[config.mk]
export PLATFORM = asap7
export DESIGN_NAME = ct_rom_link_flat
export DESIGN_NICKNAME = d
export VERILOG_FILES = /design/src/rtl/eris_bus_pkg.sv /design/src/rtl/ct_rom_link_if.sv /design/src/rtl/eris_bit_timer.sv /design/src/rtl/ct_rom_link.sv /design/src/flat_wrapper.sv
export SDC_FILE = /design/constraint.sdc
export NUM_CORES = 1
export LEC_CHECK = 0
export BUFFER_PORTS_ARGS = -buffer_cell BUFx4_ASAP7_75t_R
export CORE_ASPECT_RATIO = 1.2
export CORE_MARGIN = 1
export CORE_UTILIZATION = 60
export CORNER = TC
export DETAILED_ROUTE_END_ITERATION = 8
export PLACE_DENSITY = 0.84
export RECOVER_POWER = 100
export SLEW_MARGIN = 25
export SYNTH_ARGS = -nofsm -noshare
export SYNTH_HDL_FRONTEND = slang
export SYNTH_SLANG_ARGS = --single-unit
[constraint.sdc]
# times in ps, capacitances in fF
create_clock -name cph1 -period 390 [get_ports cph1]
set_clock_uncertainty 5 [all_clocks]
set_input_delay 0 -clock cph1 [delete_from_list [all_inputs] [get_ports cph1]]
set_output_delay 0 -clock cph1 [all_outputs]
set_load 2 [all_outputs]
[src/rtl/eris_bus_pkg.sv]
// Shared timing constants, page-select opcode and link state for the serial ROM bus.
// Latency: n/a (constants and types only).
// Backpressure: n/a.
package eris_bus_pkg;

  localparam int WORD_BITS = 56;            // bit times per word cycle
  localparam int SYNC_T    = WORD_BITS - 1; // bit time where sync is low
  localparam int ADR_T0    = 20;            // first bit time of the ia address field
  localparam int ADR_BITS  = 8;
  localparam int IS_T0     = 45;            // first bit time of the is instruction field
  localparam int IS_BITS   = 10;
  localparam int MARK_T    = 11;            // ROM presence marker bit time on is
  localparam int BT_W      = 6;

  // Instruction low bits that make the ROM switch to page inst[8:7].
  localparam logic [6:0] PAGE_SEL_OP = 7'b0010000;

  typedef logic [BT_W-1:0] bit_time_t;

  // IDLE: no frames. STALL doubles as the undecided state before the
  // address decision at ADR_T0-1, since both keep ia low.
  typedef enum logic [1:0] {
    LINK_IDLE,
    LINK_SEND,
    LINK_STALL
  } link_state_t;

  function automatic bit_time_t bt(input int t);
    return bit_time_t'(t);
  endfunction

endpackage

[src/rtl/ct_rom_link_if.sv]
// Bus bundle between the ROM link and its users: address handshake, serial lines, results.
// Latency: n/a (wires only).
// Backpressure: adr_valid/adr_ready handshake, one address taken per word at most.
// Ports: run, adr_i/adr_valid/adr_ready (address in), sync/ia/is (serial ROM lines),
//        inst_o/inst_valid (instruction out), cur_page, link_err (status).
interface ct_rom_link_if;
  logic       run;
  logic [7:0] adr_i;
  logic       adr_valid;
  logic       adr_ready;
  logic       sync;
  logic       ia;
  logic       is;
  logic [9:0] inst_o;
  logic       inst_valid;
  logic [1:0] cur_page;
  logic       link_err;

  modport master (
    input  run, adr_i, adr_valid, is,
    output adr_ready, sync, ia, inst_o, inst_valid, cur_page, link_err
  );

  modport slave (
    output run, adr_i, adr_valid, is,
    input  adr_ready, sync, ia, inst_o, inst_valid, cur_page, link_err
  );
endinterface

[src/rtl/eris_bit_timer.sv]
// Word-cycle bit counter (0..55) with sync strobe and decoded bit-time enables.
// Latency: enables are combinational decodes of the registered counter.
// Backpressure: none; the counter parks at 55 while inactive and leaves on run.
// Ports: clk/rst_n; run (sampled at 55), active (link not idle);
//        sync, at_end, at_adr_dec, in_adr, at_mark, in_is, at_is_last.
module eris_bit_timer
  import eris_bus_pkg::*;
(
  input  logic clk,
  input  logic rst_n,
  input  logic run,
  input  logic active,
  output logic sync,
  output logic at_end,
  output logic at_adr_dec,
  output logic in_adr,
  output logic at_mark,
  output logic in_is,
  output logic at_is_last
);

  bit_time_t cnt;

  // Wraps 55 -> 0 only while run is high; otherwise parks at 55.
  always_ff @(posedge clk or negedge rst_n) begin
    if (!rst_n) begin
      cnt <= bt(SYNC_T);
    end else if (cnt == bt(SYNC_T)) begin
      cnt <= run ? '0 : bt(SYNC_T);
    end else begin
      cnt <= cnt + 1'b1;
    end
  end

  assign at_end     = (cnt == bt(SYNC_T));
  assign sync       = !(at_end && active);
  assign at_adr_dec = active && (cnt == bt(ADR_T0 - 1));
  assign in_adr     = active && (cnt >= bt(ADR_T0)) && (cnt <= bt(ADR_T0 + ADR_BITS - 1));
  assign at_mark    = active && (cnt == bt(MARK_T));
  assign in_is      = active && (cnt >= bt(IS_T0)) && (cnt <= bt(IS_T0 + IS_BITS - 1));
  assign at_is_last = active && (cnt == bt(IS_T0 + IS_BITS - 1));

endmodule

[src/rtl/ct_rom_link.sv]
// Initiator side of the serial ROM bus: frames words, sends addresses on ia, collects instructions from is.
// Latency: address taken at bit time 19, instruction valid at bit time 55 of the same word (36 cycles).
// Backpressure: adr_ready pulses only at bit time 19 with adr_valid; no valid address -> stall word.
// Ports: cph1 (bit clock), pon_n (async active-low reset), bus (ct_rom_link_if.master).
// Option: ERIS_MARKER_CHECK_EN enables the presence-marker check and the sticky link_err flag.
module ct_rom_link
  import eris_bus_pkg::*;
(
  input  logic                cph1,
  input  logic                pon_n,
  ct_rom_link_if.master       bus
);

  link_state_t state;
  logic [7:0]  shift;
  logic [8:0]  rx;
  logic [9:0]  rx_next;
  logic [9:0]  inst_q;
  logic        inst_vld_q;
  logic [1:0]  page_q;
  logic        word_ok;

  logic sync, at_end, at_adr_dec, in_adr, at_mark, in_is, at_is_last;

  eris_bit_timer u_timer (
    .clk        (cph1),
    .rst_n      (pon_n),
    .run        (bus.run),
    .active     (state != LINK_IDLE),
    .sync       (sync),
    .at_end     (at_end),
    .at_adr_dec (at_adr_dec),
    .in_adr     (in_adr),
    .at_mark    (at_mark),
    .in_is      (in_is),
    .at_is_last (at_is_last)
  );

  // The last instruction bit is taken straight from the line so the whole
  // word is available at bit time 54 and inst_valid can sit on bit time 55.
  assign rx_next = {bus.is, rx};

  always_ff @(posedge cph1 or negedge pon_n) begin
    if (!pon_n) begin
      state      <= LINK_IDLE;
      shift      <= '0;
      rx         <= '0;
      inst_q     <= '0;
      inst_vld_q <= 1'b0;
      page_q     <= '0;
    end else begin
      inst_vld_q <= 1'b0;
      if (in_is) begin
        rx <= rx_next[9:1];
      end
      if (in_adr) begin
        shift <= {1'b0, shift[7:1]};
      end
      if (at_adr_dec) begin
        if (bus.adr_valid) begin
          shift <= bus.adr_i;
          state <= LINK_SEND;
        end else begin
          state <= LINK_STALL;
        end
      end
      if (at_is_last && (state == LINK_SEND) && word_ok) begin
        inst_q     <= rx_next;
        inst_vld_q <= 1'b1;
        // Mirror the ROM page switch it performs on this same instruction.
        if (rx_next[6:0] == PAGE_SEL_OP) begin
          page_q <= rx_next[8:7];
        end
      end
      // New words start undecided; a run drop only takes effect here, so a
      // word already under way always completes.
      if (at_end) begin
        state <= bus.run ? LINK_STALL : LINK_IDLE;
      end
    end
  end

`ifdef ERIS_MARKER_CHECK_EN
  logic mark_bad;
  logic link_err_q;

  always_ff @(posedge cph1 or negedge pon_n) begin
    if (!pon_n) begin
      mark_bad   <= 1'b0;
      link_err_q <= 1'b0;
    end else if (at_end) begin
      mark_bad <= 1'b0;
    end else if (at_mark && !bus.is) begin
      mark_bad   <= 1'b1;
      link_err_q <= 1'b1;
    end
  end

  assign word_ok      = !mark_bad;
  assign bus.link_err = link_err_q;
`else
  wire unused_mark = at_mark;
  assign word_ok      = 1'b1;
  assign bus.link_err = 1'b0;
`endif

  assign bus.sync       = sync;
  assign bus.adr_ready  = at_adr_dec && bus.adr_valid;
  assign bus.ia         = in_adr && (state == LINK_SEND) && shift[0];
  assign bus.inst_o     = inst_q;
  assign bus.inst_valid = inst_vld_q;
  assign bus.cur_page   = page_q;

endmodule

[src/flat_wrapper.sv]
// flat-port wrapper written by rule: the top's interface ports become plain ports
module ct_rom_link_flat import eris_bus_pkg::*;
  (cph1, pon_n, bus_run, bus_adr_i, bus_adr_valid, bus_is, bus_adr_ready, bus_sync, bus_ia, bus_inst_o, bus_inst_valid, bus_cur_page, bus_link_err);
  ct_rom_link_if bus_i ();
  input  logic cph1;
  input  logic pon_n;
  input wire logic [$bits(bus_i.run)-1:0] bus_run;
  input wire logic [$bits(bus_i.adr_i)-1:0] bus_adr_i;
  input wire logic [$bits(bus_i.adr_valid)-1:0] bus_adr_valid;
  input wire logic [$bits(bus_i.is)-1:0] bus_is;
  output wire logic [$bits(bus_i.adr_ready)-1:0] bus_adr_ready;
  output wire logic [$bits(bus_i.sync)-1:0] bus_sync;
  output wire logic [$bits(bus_i.ia)-1:0] bus_ia;
  output wire logic [$bits(bus_i.inst_o)-1:0] bus_inst_o;
  output wire logic [$bits(bus_i.inst_valid)-1:0] bus_inst_valid;
  output wire logic [$bits(bus_i.cur_page)-1:0] bus_cur_page;
  output wire logic [$bits(bus_i.link_err)-1:0] bus_link_err;
  assign bus_i.run = bus_run;
  assign bus_i.adr_i = bus_adr_i;
  assign bus_i.adr_valid = bus_adr_valid;
  assign bus_i.is = bus_is;
  assign bus_adr_ready = bus_i.adr_ready;
  assign bus_sync = bus_i.sync;
  assign bus_ia = bus_i.ia;
  assign bus_inst_o = bus_i.inst_o;
  assign bus_inst_valid = bus_i.inst_valid;
  assign bus_cur_page = bus_i.cur_page;
  assign bus_link_err = bus_i.link_err;
  ct_rom_link u_core (.cph1(cph1), .pon_n(pon_n), .bus(bus_i));
endmodule
==> metrics.txt <==
status completed; Row Count 28; crit-path cells INVx1 > AND5x2 > NAND2x1 > INVx1 > BUFx4; Post-Route Setup TNS 0 ps; Core Footprint 48.2 sq um; Final ANT Viol Nets 0; Placement Cell Area ~34 sq um; H-tree level count 2; fmax 2.88 GHz; gr ovfl total 0; Syn Area/Cell between 0.1 and 0.15 sq um; Routed WL 525 um; Tmin final around 350 ps; Clock Sink Count 38; Via Count approximately 2100; Critical Path Sink Type primary output; count leader, synth DFFASRHQNx1; slew margin rel. between 40 and 50%; # IOs 30; post-CTS setup buffer count 0; routed len/inst approximately 1.5 um; Synth top area share between 40% and 50%; HP Class primary input to asynchronous set/reset pin; number of global-route vias before repair roughly 2000; pin count of the biggest net entering global routing 39; die width roughly 8.4 um; CTS tree done; worst path arrival time 342 ps; P&R area growth vs syn 27.7%; M2 Use GR 17.1%; Synth Instances between 200 and 250; Root Buffer BUFx2; detailed-route DRC error count 0; M4 GRT Util about 3.1%; multi-input logic area approximately 13 sq um; Seq/Total Area, Yosys roughly half; period utilization between 80 and 90%; Critical Path RT slightly below 400 ps; share of cells above drive strength 1 about a third; # diodes 0; Slowest cell on crit path DFFASRHQNx1; Final Hold Fails 0; max cap viols 0; Tot Pwr about 550 uW; Register Area between 10 and 15 sq um; Final Net Count about 300; DP Wirelength 360 um; vias per cell 6.13; post-route cell area between 30 and 40 sq um; Peak supply drop around 3.2 mV; initial DRC count 29; Synth Register Bits 38; height of the die about 9.7 um; Die ar. 81.5 sq um; Final GP Congestion between 0.5 and 0.6; async set-reset flop share out of synthesis 100%; Leakage 26.8 nW; Non-Filler Instances 350; PostCTS Resize Cnt 0; Primary FF master, synth DFFASRHQNx1; port bufs 28; Pins Over Slew Limit 0; most instantiated cells after synthesis DFFASRHQNx1, INVx1, AOI21x1; startpoint types register; global routing's busiest layer M3; Slew @ Worst Pin approximately 170 ps; Fill cells 230; Cell Pwr Density 14600 mW/mm^2; unrepaired setup endpoints after global routing false; Crit Path Max Fanout 11; M3 Usage GRT 17.9%; synth warn 1; placed cells 308; first-pass GRT wire length between 800 and 900 um; CTS buffer count 5; Crit path top cell by count INVx1; crit-path max cell delay about 84 ps; crit path kind register to primary output; Post-Syn Area 29.6 sq um; initial core utilization roughly 61%; Distinct cells, synth 30; top post-synthesis cells by area DFFASRHQNx1, AOI21x1, AND3x1; area leader, netlist DFFASRHQNx1; Skew-Pair Late Insertion Delay 53 ps; hold slack 5.64 ps; GRT Util Overall under 10%; First-pass DRT Iterations 3; Reg clk slew, reported paths roughly 34 ps; worst-case clock buffer depth 2; # setup viols final 0
[critical path, delay by kind of cell (launching register included)]
kind | cells | cell delay, ps
AND/OR/NAND/NOR | 2 | 104
flip-flops | 1 | 84
buffers and inverters | 3 | 99
[power by group]
part           leakage [nW]  internal [mW]  switching [mW]
clock                 0.955         0.0345          0.0362
combinational          19.1          0.121           0.116
sequential             6.67          0.181          0.0613
total                  26.8          0.337           0.213
[logic make-up (layout without fill, tap and decap cells)]
kind of cell              Yosys count  after routing  synth area share, %
DFF                                38             38                 48.7
buffers and inverters              44            100                 8.62
AOI/OAI and AO/OA                  58             58                 21.7
xor gates and xnor gates            4              4                 2.22
other                               2             39                0.296
and+or+nand+nor                    55             55                 18.4
[cell type report]
cell class	instances	share of cell area (%)
tie	39	4.51
tap	56	4.32
timing repair buffer	64	14.5
clock buffer	7	2.04
sequential	38	38.1
inverter	29	3.36
multi-input combinational	117	33.1
[routing by layer]
layer	wire length (um)	vias up
M1	-	836
M2	166	1157
M3	287	134
M4	52	19
M5	19	0
M6	0	0
M7	0	-
[metrics by stage]
stage / util, % / setup slack (ps)
after floorplan: - / 134
after global placement: 71.6 / 98.7
after detailed placement: 71.6 / 92.7
after CTS: 78.2 / 47.4
after global routing: 78.5 / 31.8
final: 78.5 / 43.2
[state kept, by name, indices dropped and copies added (netlist names)]
signal,flops
u_core.bus.inst_o,10
u_core.rx,9
u_core.shift,8
u_core.u_timer.cnt,6
u_core.bus.cur_page,2
u_core.state,2
u_core.bus.inst_valid,1
[timing repair]
item / 4_1_cts / 5_1_grt
hold endpoints to repair: 53 / 2
hold buffers: 33 / 2
setup endpoints to repair: 0 / 0
[placed cells by master, fill, tap and decap left out, drive strengths merged, types with 3 or more instances in the layout]
cell type	count
BUF	71
AND4	3
DFFASRHQN	38
INV	29
NAND2	7
XNOR2	3
OR4	3
OR3	3
AO21	15
OAI21	3
TIEHI	38
OA211	10
AND2	4
AOI21	24
OA21	3
NOR2	4
AND5	10
OR2	3
AND3	17
[worst paths after layout]
path | slack, ps | end | startpoint | depth (start not counted)
worst min-delay path | 6 | u_core.bus.inst_o[9] | pon_n | 3
worst max register to register | 84 | u_core.shift[0] | u_core.u_timer.cnt[3] | 5
max in group asynchronous | 294 | u_core.u_timer.cnt[0] | pon_n | 3
worst max-delay path | 43 | bus_adr_ready | u_core.u_timer.cnt[4] | 5
worst min register to register | 51 | u_core.bus.inst_o[1] | u_core.bus.inst_o[1] | 1
min in group cph1 | 12 | u_core.bus.inst_o[9] | bus_is | 5
(Power assumes the default switching activity.)
